`src/rtl/fp_to_int.sv`:
```
// fp_to_int: IEEE-754 single to signed 32-bit integer, one alignment bit per cycle.
// Optional build macro FP_TO_INT_RNE_EN selects round-to-nearest-even (default truncates).
`default_nettype none

module fp_to_int (
    input  logic        clk,
    input  logic        rst_n,
    input  logic        in_valid,
    output logic        in_ready,
    input  logic [31:0] in_data,
    output logic        out_valid,
    input  logic        out_ready,
    output logic [31:0] out_data,
    output logic        out_overflow,
    output logic        out_invalid,
    output logic        out_inexact
);

    typedef enum logic [1:0] {
        S_IDLE  = 2'd0,
        S_SHIFT = 2'd1,
        S_ROUND = 2'd2,
        S_DONE  = 2'd3
    } state_t;

    state_t      r_state;
    logic        r_in_ready;
    logic        r_out_valid;
    logic [31:0] r_out_data;
    logic        r_out_ovf;
    logic        r_out_inv;
    logic        r_out_inx;
    logic        r_sign;
    logic        r_left;
    logic [4:0]  r_cnt;
    logic [31:0] r_mag;
    logic        r_guard;
    logic        r_sticky;
    logic        r_inexact;
    logic        r_special;
    logic [31:0] r_spec_data;
    logic        r_spec_ovf;
    logic        r_spec_inv;

    logic        w_sign;
    logic [7:0]  w_exp;
    logic [22:0] w_frac;
    logic        w_special;
    logic        w_nan;
    logic        w_minint;
    logic        w_left;
    logic [4:0]  w_n;
    logic [31:0] w_spec_data;
    logic        w_spec_ovf;
    logic        w_inc;
    logic [31:0] w_result;

    assign w_sign    = in_data[31];
    assign w_exp     = in_data[30:23];
    assign w_frac    = in_data[22:0];
    // exp >= 158 means unbiased exponent >= 31: never representable except -2^31
    assign w_special = (w_exp >= 8'd158);
    assign w_nan     = (w_exp == 8'hFF) && (w_frac != 23'd0);
    assign w_minint  = w_sign && (w_exp == 8'd158) && (w_frac == 23'd0);
    assign w_left    = (w_exp >= 8'd150);

    always_comb begin
        w_n = 5'd0;
        if (w_special)
            w_n = 5'd0;
        else if (w_left)
            w_n = 5'(w_exp - 8'd150);
        else if (w_exp >= 8'd125)
            w_n = 5'(8'd150 - w_exp);
        else
            w_n = 5'd25;
    end

    assign w_spec_data = (w_nan || w_minint || w_sign) ? 32'h8000_0000 : 32'h7FFF_FFFF;
    assign w_spec_ovf  = w_special && !w_nan && !w_minint;

`ifdef FP_TO_INT_RNE_EN
    assign w_inc = r_guard & (r_sticky | r_mag[0]);
`else
    assign w_inc = 1'b0;
`endif

    assign w_result = r_special ? r_spec_data : (r_sign ? (32'd0 - r_mag) : r_mag);

    always_ff @(posedge clk or negedge rst_n) begin
        if (!rst_n) begin
            r_state     <= S_IDLE;
            r_in_ready  <= 1'b0;
            r_out_valid <= 1'b0;
            r_out_data  <= 32'd0;
            r_out_ovf   <= 1'b0;
            r_out_inv   <= 1'b0;
            r_out_inx   <= 1'b0;
            r_sign      <= 1'b0;
            r_left      <= 1'b0;
            r_cnt       <= 5'd0;
            r_mag       <= 32'd0;
            r_guard     <= 1'b0;
            r_sticky    <= 1'b0;
            r_inexact   <= 1'b0;
            r_special   <= 1'b0;
            r_spec_data <= 32'd0;
            r_spec_ovf  <= 1'b0;
            r_spec_inv  <= 1'b0;
        end else begin
            case (r_state)
                S_IDLE: begin
                    if (in_valid && r_in_ready) begin
                        r_in_ready  <= 1'b0;
                        r_sign      <= w_sign;
                        r_left      <= w_left;
                        r_cnt       <= w_n;
                        r_mag       <= {8'd0, (w_exp != 8'd0), w_frac};
                        r_guard     <= 1'b0;
                        r_sticky    <= 1'b0;
                        r_special   <= w_special;
                        r_spec_data <= w_spec_data;
                        r_spec_ovf  <= w_spec_ovf;
                        r_spec_inv  <= w_nan;
                        r_state     <= (w_n != 5'd0) ? S_SHIFT : S_ROUND;
                    end else begin
                        r_in_ready  <= 1'b1;
                    end
                end
                S_SHIFT: begin
                    if (r_left) begin
                        r_mag <= {r_mag[30:0], 1'b0};
                    end else begin
                        r_mag    <= {1'b0, r_mag[31:1]};
                        r_guard  <= r_mag[0];
                        r_sticky <= r_sticky | r_guard;
                    end
                    r_cnt <= r_cnt - 5'd1;
                    if (r_cnt == 5'd1)
                        r_state <= S_ROUND;
                end
                S_ROUND: begin
                    r_mag     <= r_mag + {31'd0, w_inc};
                    r_inexact <= r_guard | r_sticky;
                    r_state   <= S_DONE;
                end
                S_DONE: begin
                    // First DONE cycle publishes the signed result; later cycles hold it
                    if (!r_out_valid) begin
                        r_out_valid <= 1'b1;
                        r_out_data  <= w_result;
                        r_out_ovf   <= r_spec_ovf;
                        r_out_inv   <= r_spec_inv;
                        r_out_inx   <= r_inexact & ~r_special;
                    end else if (out_ready) begin
                        r_out_valid <= 1'b0;
                        r_in_ready  <= 1'b1;
                        r_state     <= S_IDLE;
                    end
                end
                default: r_state <= S_IDLE;
            endcase
        end
    end

    assign in_ready     = r_in_ready;
    assign out_valid    = r_out_valid;
    assign out_data     = r_out_data;
    assign out_overflow = r_out_ovf;
    assign out_invalid  = r_out_inv;
    assign out_inexact  = r_out_inx;

endmodule

`default_nettype wire

```
`config.mk`:
```
export PLATFORM = ihp-sg13g2
export DESIGN_NAME = fp_to_int
export DESIGN_NICKNAME = d
export VERILOG_FILES = /design/src/rtl/fp_to_int.sv
export SDC_FILE = /design/constraint.sdc
export NUM_CORES = 1
export LEC_CHECK = 0
export ABC_AREA = 0
export BUFFER_PORTS_ARGS = -buffer_cell sg13g2_buf_4
export CAP_MARGIN = 15
export CELL_PAD_IN_SITES_DETAIL_PLACEMENT = 1
export CELL_PAD_IN_SITES_GLOBAL_PLACEMENT = 1
export CORE_ASPECT_RATIO = 0.6
export CORE_MARGIN = 20
export CORE_UTILIZATION = 50
export CTS_CLUSTER_SIZE = 7
export DETAILED_ROUTE_END_ITERATION = 16
export PLACE_DENSITY = 0.93
export SYNTH_ARGS = -nofsm -noshare
export SYNTH_HDL_FRONTEND = slang
export SYNTH_SLANG_ARGS = --single-unit
```
`constraint.sdc`:
```
create_clock -name clk -period 3.6 [get_ports clk]
set_input_delay 0.36 -clock clk [delete_from_list [all_inputs] [get_ports clk]]
set_output_delay 0.36 -clock clk [all_outputs]
set_load 0.01 [all_outputs]
```
==> results of run 1 <==
stage by stage:
step | hold WS, ps | util | cell area, um2 | instances
CTS | 254 | 0.614 | 11200 | 744
global route | 248 | 0.614 | 11200 | 744
floorplan | 263 | - | 9580 | 654
finish | 274 | 0.614 | 11200 | 744
global placement | 276 | 0.570 | 10400 | 717
detailed placement | 283 | 0.570 | 10400 | 717
power breakdown:
part / internal, W / switching, W / total, W
logic: 0.000680 / 0.000971 / 0.00165
registers: 0.00182 / 0.000268 / 0.00209
clock network: 0.000674 / 0.000318 / 0.000993
total: 0.00318 / 0.00156 / 0.00473
cell families after synthesis:
kind of cell / synth area share
simple gates: 0.205
mux: 0.0227
buf+inv: 0.0888
compound gates: 0.198
flops: 0.440
xor+xnor: 0.0455
flip-flops by register name, indices dropped and copies added, names as in the netlist, 2 cells and up:
register and flops:
out_data 32, r_mag 32, r_cnt 5, r_spec_data 2, r_state 2
cells in the final DEF (no fill, tap or decap), drive strengths merged, types with 9 or more instances in the layout:
master  Yosys  routed
a21o       12      12
a21oi      73      73
a22oi      14      14
buf        69     149
dfrbpq     86      86
inv        28      38
mux2       12      12
nand2     111     111
nand2b     11      11
nand3       9       9
nand4       9       9
nor2       29      29
nor3       17      17
nor4       15      15
o21ai      93      93
or2        11      11
xnor2      17      17
xor2       13      13
worst max-delay path: cells and delay by family, from the launching register on:
| family | cells | cell delay, ps |
|---|---|---|
| flip-flops | 1 | 180 |
| AND/OR/NAND/NOR | 4 | 880 |
| AO/OA/AOI/OAI | 2 | 140 |
| buffers and inverters | 2 | 380 |
cell type report:
class,count,area (um2)
repair buffers,132,1480
multi-input cells,471,4520
flip-flops and latches,86,4210
inverters,28,154
clock buffers,17,749
clock inverters,10,54.4
fillers,1221,7010
layer usage:
metal | up-vias | wire length (um)
Metal5 | - | 58
Metal4 | 4 | 893
Metal3 | 165 | 12000
Metal2 | 2472 | 12000
Metal1 | 2467 | -
worst paths after layout:
check                             startpoint  depth (start not counted)              end  slack (ps)
max in group asynchronous              rst_n                          5      out_data[5]        2390
worst max-delay path              r_state[0]                          8      out_data[8]        1910
worst min-delay path                   rst_n                          1        r_mag[23]         270
worst min register to register  out_data[26]                          2     out_data[26]         290
worst max register to register    r_state[0]                          8      out_data[8]        1910
min in group clk                 in_data[31]                          3  r_spec_data[31]         280
==> key figures, run 1 <==
Timing
  – Final setup violation count: 0
  – Final Worst Setup Slack: around 1900 ps
  – Final Skew: 26.6 ps
  – Max-fanout violation count: 1
  – Worst rel slew slack: 0.844
  – Final Critical Period: 1690 ps
  – RSZ-0062 raised after global routing: no
  – Fmax: 590 MHz
  – Setup TNS Final: 0 ps
  – Fin crit share: 0.470
  – Fin. Hold Viols: 0
  – Max Transition Viols Final: 0
  – Tightest Pin Transition: 392 ps

Global route
  – Largest net degree at the start of global routing: 17
  – First-pass GRT wire length: 38200 um
  – Initial antenna violation count: 0
  – Metal4 Use GR: 0.00111
  – GRT Metal3 Usage: 0.175
  – Total Routing Usage GR: 0.104
  – Vias in the first global route: 5277
  – Grt total ovfl: 0
  – Busiest grt layer: Metal2
  – Metal2 Use GR: 0.250

Power and ir drop
  – Maximum VDD drop: around 4.9 mV
  – Power Density: 424 nW/um2
  – Leakage power: between 400 and 500 nW
  – Tot Pwr: 0.00473 W

Placement
  – Post-DP HPWL: 18700 um
  – PortBufs: about 70
  – Place WS: slightly below 2000 ps
  – Routability cong.: between 0.5 and 0.6

Layout
  – Final #Nets: 772
  – Area Overhead vs Synth: 16.6%
  – Fraction of layout cells with a size suffix above 1: 0.130
  – Diodes inserted: 0

Yosys
  – Sequential fraction of the synthesis area: 0.440
  – Post-Syn Area: 9580 um2
  – Mapped Cells: 654
  – #FFs+latches synth: between 80 and 90
  – Post-Syn Area per Cell: 14.6 um2
  – Post-synth net total: 690
  – Netlist cell types: 34
  – Most used DFF post-synth: dfrbpq_1
  – Post-synth top area share: 0.440
  – Synth top area cells: dfrbpq_1 (44%), o21ai_1 (8.8%), nand2_1 (8.4%)
  – Synth area leader: dfrbpq_1
  – Top-count cell post-synth: nand2_1
  – Synth warnings: 1
  – List of most frequent post-synthesis cells: nand2_1 (111), o21ai_1 (93), dfrbpq_1 (86)

Critical path
  – CP Cell Sequence: buf_1, nand2_1, nor2_2, and2_1, nand2_1, buf_1, o21ai_1, a21oi_1
  – Slowest cell on crit path: nand2_1
  – Crit path DAT: 1880 ps
  – Data required, critical path: 3780 ps
  – Type of origin of the critical path: register
  – Critical path capture point type: register
  – Setup CP Type: reg2reg
  – Worst-path fanout max: 8
  – Worst path max stage delay: 240 ps

Floorplan
  – Chip width: approximately 220 um
  – CORE AREA: approximately 18000 um2
  – Tapcell count: 0
  – I/O pin cnt: 73
  – Starting Density: 0.527
  – Die ar.: 32200 um2
  – Die H: roughly 150 um
  – Row count: 27

Route
  – Drt wl/cell: 33.5 um
  – DR vias: 5108
  – DR DRC count: 0
  – Routed WL: 24900 um
  – ANT nets after route: 0
  – First DRT Iteration DRCs: 288
  – Pre-antenna DRT Iters: 5
  – Avg Vias per Cell: 6.87

Flow run
  – Max_cap viols: 0

Clock tree
  – H-tree levels: 4
  – Clock slew at reported path FFs: 30 ps
  – Worst-Skew Late Latency: 310 ps
  – Num CTS Buffers: 17
  – Clock sink total: 86
  – CTS tree: built
  – Longest Clk Path Bufs: 2
  – Post_cts resized: 0
  – CTS Root Buffer Type: buf_8
  – CTS Hold Buffers Added: 0
  – Post-CTS Setup Bufs: 0

Status
  – Status: complete, but fails checks
  – Failing checks: fanout limit

Min path
  – Hold Path Class: in2async
Power figures use the tool's default switching activity.
==> run 2, diff against run 1 <==
--- a/config.mk
+++ b/config.mk
@@ -12,10 +12,10 @@
 export CELL_PAD_IN_SITES_GLOBAL_PLACEMENT = 1
 export CORE_ASPECT_RATIO = 0.6
 export CORE_MARGIN = 20
-export CORE_UTILIZATION = 50
+export CORE_UTILIZATION = 42
 export CTS_CLUSTER_SIZE = 7
 export DETAILED_ROUTE_END_ITERATION = 16
-export PLACE_DENSITY = 0.93
+export PLACE_DENSITY = 0.84
 export SYNTH_ARGS = -nofsm -noshare
 export SYNTH_HDL_FRONTEND = slang
 export SYNTH_SLANG_ARGS = --single-unit
==> constraint.sdc (replaced) <==
create_clock -name clk -period 1.35 [get_ports clk]
set_input_delay 0.135 -clock clk [delete_from_list [all_inputs] [get_ports clk]]
set_output_delay 0.135 -clock clk [all_outputs]
set_load 0.01 [all_outputs]
==> key figures, run 2 (synthesis results as in run 1) <==
Status
  – Status: complete, but fails checks
  – Failing checks: fanout limit, setup timing

Critical path
  – Worst-path fanout max: 3
  – Data required, critical path: 1510 ps
  – Setup CP Type: reg2reg
  – Reg2reg path depth: 7
  – Critical path capture point type: register
  – Type of origin of the critical path: register
  – Crit path DAT: 1570 ps

Route
  – Wl on Metal2: approximately 14000 um
  – Avg Vias per Cell: 6.62
  – DR vias: 5343
  – Metal3 Wirelength: between 10000 and 15000 um
  – Routed WL: approximately 27000 um
  – Pre-antenna DRT Iters: 5
  – ANT nets after route: 0
  – Drt wl/cell: ~33 um
  – DR DRC count: 0
  – First DRT Iteration DRCs: 352
  – Metal4 Routed Length: approximately 920 um

Floorplan
  – Row count: 30
  – Die ar.: 36900 um2
  – I/O pin cnt: 73
  – CORE AREA: between 20000 and 25000 um2
  – Die H: 157 um
  – Chip width: about 230 um
  – Tapcell count: 0
  – Starting Density: 0.435

Timing
  – Final Critical Period: approximately 1400 ps
  – Max-fanout violation count: 1
  – Final Worst Setup Slack: -58.8 ps
  – Max Transition Viols Final: 0
  – Tightest Pin Transition: around 330 ps
  – Fmax: 710 MHz
  – Worst rel slew slack: 0.867
  – Fin. Hold Viols: 0
  – Hold slack: 45.8 ps
  – Final Skew: 6.29 ps
  – RSZ-0062 raised after global routing: yes
  – Fin crit share: 1.04
  – Final setup violation count: 4

Placement
  – Post-DP HPWL: 19900 um
  – Routability cong.: 0.480
  – DP Cell Count: just under 800
  – PortBufs: 72
  – Place WS: -35.3 ps

Layout
  – Commonest non-fill, non-tap cells in the layout: nand2_1 (111), buf_1 (107), o21ai_1 (93)
  – Fraction of layout cells with a size suffix above 1: 0.157
  – Most common cell after layout, fill and taps aside: nand2_1
  – Diodes inserted: 0
  – Final #Nets: 835
  – Final Instance Count excl. Fillers: 807
  – Area Overhead vs Synth: 23.4%

Clock tree
  – Clock slew at reported path FFs: 30 ps
  – H-tree levels: 4
  – Num CTS Buffers: 17
  – Longest Clk Path Bufs: 2
  – CTS Root Buffer Type: buf_8
  – Clock sink total: 86
  – Worst-Skew Late Latency: 300 ps
  – CTS tree: built

Global route
  – Initial antenna violation count: 0
  – Vias in the first global route: 5437
  – Largest net degree at the start of global routing: 17
  – Grt total ovfl: 0
  – Total Routing Usage GR: 0.0966
  – First-pass GRT wire length: 40500 um

Flow run
  – Max_cap viols: 0

Power and ir drop
  – Maximum VDD drop: 15.1 mV
  – Leakage power: 630 nW
  – Power Density: approximately 1100 nW/um2

Min path
  – Hold path depth: 3
  – Hold Path Class: in2reg
-- run 2: changes by cell type in the layout (fill, tap and decap cells not counted), moves of 4 or more --
cell,before,now
buf_1,60,107
buf_8,1,6
buf_2,0,10
nor4_1,13,9
a21oi_2,0,5
a21oi_1,73,68
nor4_2,2,6
-- run 2: per-stage QoR --
| stage | setup TNS, ps | cell area (um2) | util | power, W |
|---|---|---|---|---|
| after floorplan | 0 | 9580 | - | 0.00824 |
| after global placement | -48.1 | 10900 | 0.493 | 0.00985 |
| after CTS | -55.0 | 11800 | 0.534 | 0.0130 |
| final | -132 | 11800 | 0.536 | 0.0131 |
| after detailed placement | -51.6 | 10900 | 0.493 | 0.0101 |
| after global routing | -798 | 11800 | 0.536 | 0.0137 |
-- run 2: cell type report --
| type | count | area, um2 |
|---|---|---|
| Clock buffer | 17 | 749 |
| Clock inverter | 10 | 54.4 |
| Fill cell | 1536 | 10200 |
| Inverter | 28 | 154 |
| Multi-Input combinational cell | 471 | 4600 |
| Sequential cell | 86 | 4220 |
| Timing Repair Buffer | 195 | 2040 |
-- run 2: path summary, 6_finish.rpt --
path                              start            to  slack [ps]
setup reg to reg              r_mag[12]  out_data[28]         -60
hold reg to reg            out_data[10]  out_data[10]         290
setup / recovery              r_mag[12]  out_data[28]         -60
min in group asynchronous         rst_n      r_cnt[0]          70
hold / removal              in_data[31]        r_sign          50
max in group asynchronous         rst_n      in_ready         760
-- run 2: per-layer routing --
metal,track usage,part of all wire,vias up
Metal1,-,-,2597
Metal2,0.249,0.53,2596
Metal3,0.148,0.43,146
Metal4,0.00269,0.034,4
Metal5,0,0.0021,-
-- run 2: worst max-delay path, cell delays in order (launching register included) --
cell,delay (ps)
dfrbpq_1,190
nor4_2,210
nand4_1,130
buf_2,130
or2_2,160
o21ai_1,160
xor2_1,200
a21oi_1,100
-- run 2: power breakdown --
part	internal, W	switching (W)
sequential	0.00486	0.000515
combinational	0.00211	0.00297
clock	0.00180	0.000871
-- run 2: what timing repair did --
item,4_1_cts,5_1_grt
setup buffers,4,1
pin swaps,6,15
hold buffers,0,0
endpoints found under the setup margin,11,16
gates resized for setup,9,8
==> run 3, diff against run 2 <==
==> config.mk (replaced) <==
export PLATFORM = ihp-sg13g2
export DESIGN_NAME = fp_to_int
export DESIGN_NICKNAME = d
export VERILOG_FILES = /design/src/rtl/fp_to_int.sv
export SDC_FILE = /design/constraint.sdc
export NUM_CORES = 1
export LEC_CHECK = 0
export ABC_AREA = 1
export BUFFER_PORTS_ARGS = -buffer_cell sg13g2_buf_4
export CAP_MARGIN = 15
export CELL_PAD_IN_SITES_DETAIL_PLACEMENT = 1
export CELL_PAD_IN_SITES_GLOBAL_PLACEMENT = 1
export CORE_ASPECT_RATIO = 0.6
export CORE_MARGIN = 20
export CORE_UTILIZATION = 41
export CTS_CLUSTER_SIZE = 7
export DETAILED_ROUTE_END_ITERATION = 16
export PLACE_DENSITY = 0.82
export SYNTH_ARGS = -nofsm -noshare
export SYNTH_HDL_FRONTEND = slang
export SYNTH_SLANG_ARGS = --single-unit
==> key figures, run 3 <==
Layout
  – Final #Nets: 911
  – Area Overhead vs Synth: 31.0%
  – Commonest non-fill, non-tap cells in the layout: buf_1 (132), nand2_1 (110), inv_1 (103)
  – Fraction of layout cells with a size suffix above 1: 0.161
  – Final Instance Count excl. Fillers: approximately 890
  – Diodes inserted: 0
  – Final design utilization: 0.568
  – Most common cell after layout, fill and taps aside: buf_1

Critical path
  – Setup CP Type: reg2reg
  – Crit path DAT: 2080 ps
  – Type of origin of the critical path: register
  – Worst-path fanout max: 4
  – Critical path capture point type: register
  – Data required, critical path: ~1500 ps

Route
  – Metal3 Wirelength: 10500 um
  – Metal4 Routed Length: between 900 and 1000 um
  – Drt wl/cell: approximately 29 um
  – Routed WL: 25600 um
  – DR vias: 5570
  – Avg Vias per Cell: around 6.3
  – First DRT Iteration DRCs: 334
  – DR DRC count: 0
  – Pre-antenna DRT Iters: 5
  – ANT nets after route: 0
  – Wl on Metal2: 14100 um

Timing
  – Max-fanout violation count: 1
  – RSZ-0062 raised after global routing: yes
  – Fin crit share: 1.43
  – Final setup violation count: 21
  – Final Worst Setup Slack: -577 ps
  – Fin. Hold Viols: 0
  – Tightest Pin Transition: roughly 340 ps
  – Final Critical Period: 1930 ps
  – Max Transition Viols Final: 0
  – Final Skew: 5.83 ps
  – Fmax: 519 MHz
  – Worst rel slew slack: 0.862

Floorplan
  – Die ar.: 36200 um2
  – Row count: 29
  – Chip width: 233 um
  – Tapcell count: 0
  – Die H: 156 um
  – Starting Density: 0.433
  – CORE AREA: approximately 21000 um2
  – I/O pin cnt: 73

Clock tree
  – Clock slew at reported path FFs: approximately 30 ps
  – CTS Hold Buffers Added: 0
  – Clock sink total: between 80 and 90
  – CTS Root Buffer Type: buf_8
  – Longest Clk Path Bufs: 2
  – Num CTS Buffers: 17
  – CTS tree: built
  – Worst-Skew Late Latency: 300 ps
  – H-tree levels: 4

Placement
  – Post-DP HPWL: around 19000 um
  – PortBufs: around 70
  – DP Cell Count: approximately 840
  – Routability cong.: a little over 0.5

Yosys
  – List of most frequent post-synthesis cells: nand2_1 (117), inv_1 (97), dfrbpq_1 (86)
  – Synth area leader: dfrbpq_1
  – Post-synth net total: about 700
  – Netlist cell types: 26
  – Synth top area cells: dfrbpq_1 (46%), nand2_1 (9.3%), o21ai_1 (7.7%)
  – Top-count cell post-synth: nand2_1
  – Mapped Cells: a little under 700
  – Post-synth top area share: 0.461
  – Synth warnings: 1
  – Most used DFF post-synth: dfrbpq_1
  – #FFs+latches synth: 86
  – Sequential fraction of the synthesis area: 0.461
  – Post-Syn Area per Cell: 13.4 um2
  – Post-Syn Area: 9150 um2

Global route
  – Initial antenna violation count: 0
  – Largest net degree at the start of global routing: 17
  – Vias in the first global route: 5722
  – Total Routing Usage GR: 0.0940
  – Grt total ovfl: 0
  – First-pass GRT wire length: 39900 um

Status
  – Failing checks: fanout limit, setup timing
  – Status: complete, but fails checks

Min path
  – Hold Path Class: in2reg

Flow run
  – Max_cap viols: 0

Power and ir drop
  – Power Density: approximately 1200 nW/um2
  – Maximum VDD drop: 24.5 mV
  – Leakage power: 545 nW
-- run 3: cell types whose count changed after synthesis, sizes merged, moves of 8 or more --
cell | previous run | this run
inv | 28 | 98
a22oi | 14 | 30
nand3 | 9 | 71
buf | 69 | 40
xor2 | 13 | 0
xnor2 | 17 | 5
o21ai | 93 | 78
or2 | 11 | 1
mux2 | 12 | 1
nand2 | 111 | 119
-- run 3: final timing paths --
path / from / end / slack, ps / depth (start not counted)
setup reg to reg: r_mag[1] / out_data[23] / -580 / 13
max in group asynchronous: rst_n / r_mag[13] / 820 / 3
min in group asynchronous: rst_n / out_data[30] / 60 / 1
hold / removal: out_ready / in_ready / 40 / 3
setup / recovery: r_mag[1] / out_data[23] / -580 / 13
hold reg to reg: r_spec_ovf / out_overflow / 290 / 2
-- run 3: final cells by class --
cell class	instances	area, um2
Clock inverter	10	54.4
Timing Repair Buffer	214	2160
Fill cell	1503	9120
Sequential cell	86	4220
Clock buffer	22	786
Inverter	98	546
Multi-Input combinational cell	458	4210
-- run 3: per-layer routing --
| metal | part of all wire | GRT usage | up-vias |
|---|---|---|---|
| Metal1 | - | - | 2762 |
| Metal2 | 0.55 | 0.251 | 2663 |
| Metal3 | 0.41 | 0.138 | 143 |
| Metal4 | 0.039 | 0.000617 | 2 |
| Metal5 | 0.00074 | 0 | - |
-- run 3: cell families after synthesis --
family,synth area share
muxes,0.00198
AOI/OAI and AO/OA,0.194
xor gates and xnor gates,0.00794
buffers and inverters,0.0925
DFF,0.461
and+or+nand+nor,0.243
-- run 3: where the power goes --
part	internal, W	switching (W)	total, W
combinational	0.00221	0.00341	0.00562
sequential	0.00514	0.000561	0.00570
clock	0.00184	0.000882	0.00272
total	0.00918	0.00485	0.0140
-- run 3: critical path, cell delays in order, from the launching register on --
cell and delay (ps):
dfrbpq_2 190, nor2_2 70, nand4_1 170, nor3_2 130, nand4_1 190, nor3_2 130, nand3_1 120, buf_4 120
buf_4 80, o21ai_1 200, buf_1 130, nand3_1 100, nand3b_1 90, a22oi_1 70
-- run 3: timing repair --
action	CTS	global route
resized for setup	17	14
pin swaps	4	9
setup buffers	17	11
setup endpoints to repair	20	38
-- run 3: metrics by stage --
stage / TNS [ps] / total power, W / worst slack (ps) / cell area [um2] / hold slack (ps)
2_1_floorplan: -3670 / 0.00866 / -308 / 9180 / 232
3_3_place_gp: -2910 / 0.0107 / -245 / 10900 / 283
3_5_place_dp: -6420 / 0.0110 / -474 / 10900 / 289
4_1_cts: -5980 / 0.0140 / -405 / 11900 / 28.4
5_1_grt: -11460 / 0.0149 / -723 / 12000 / 35.1
6_report: -8290 / 0.0140 / -577 / 12000 / 37.8
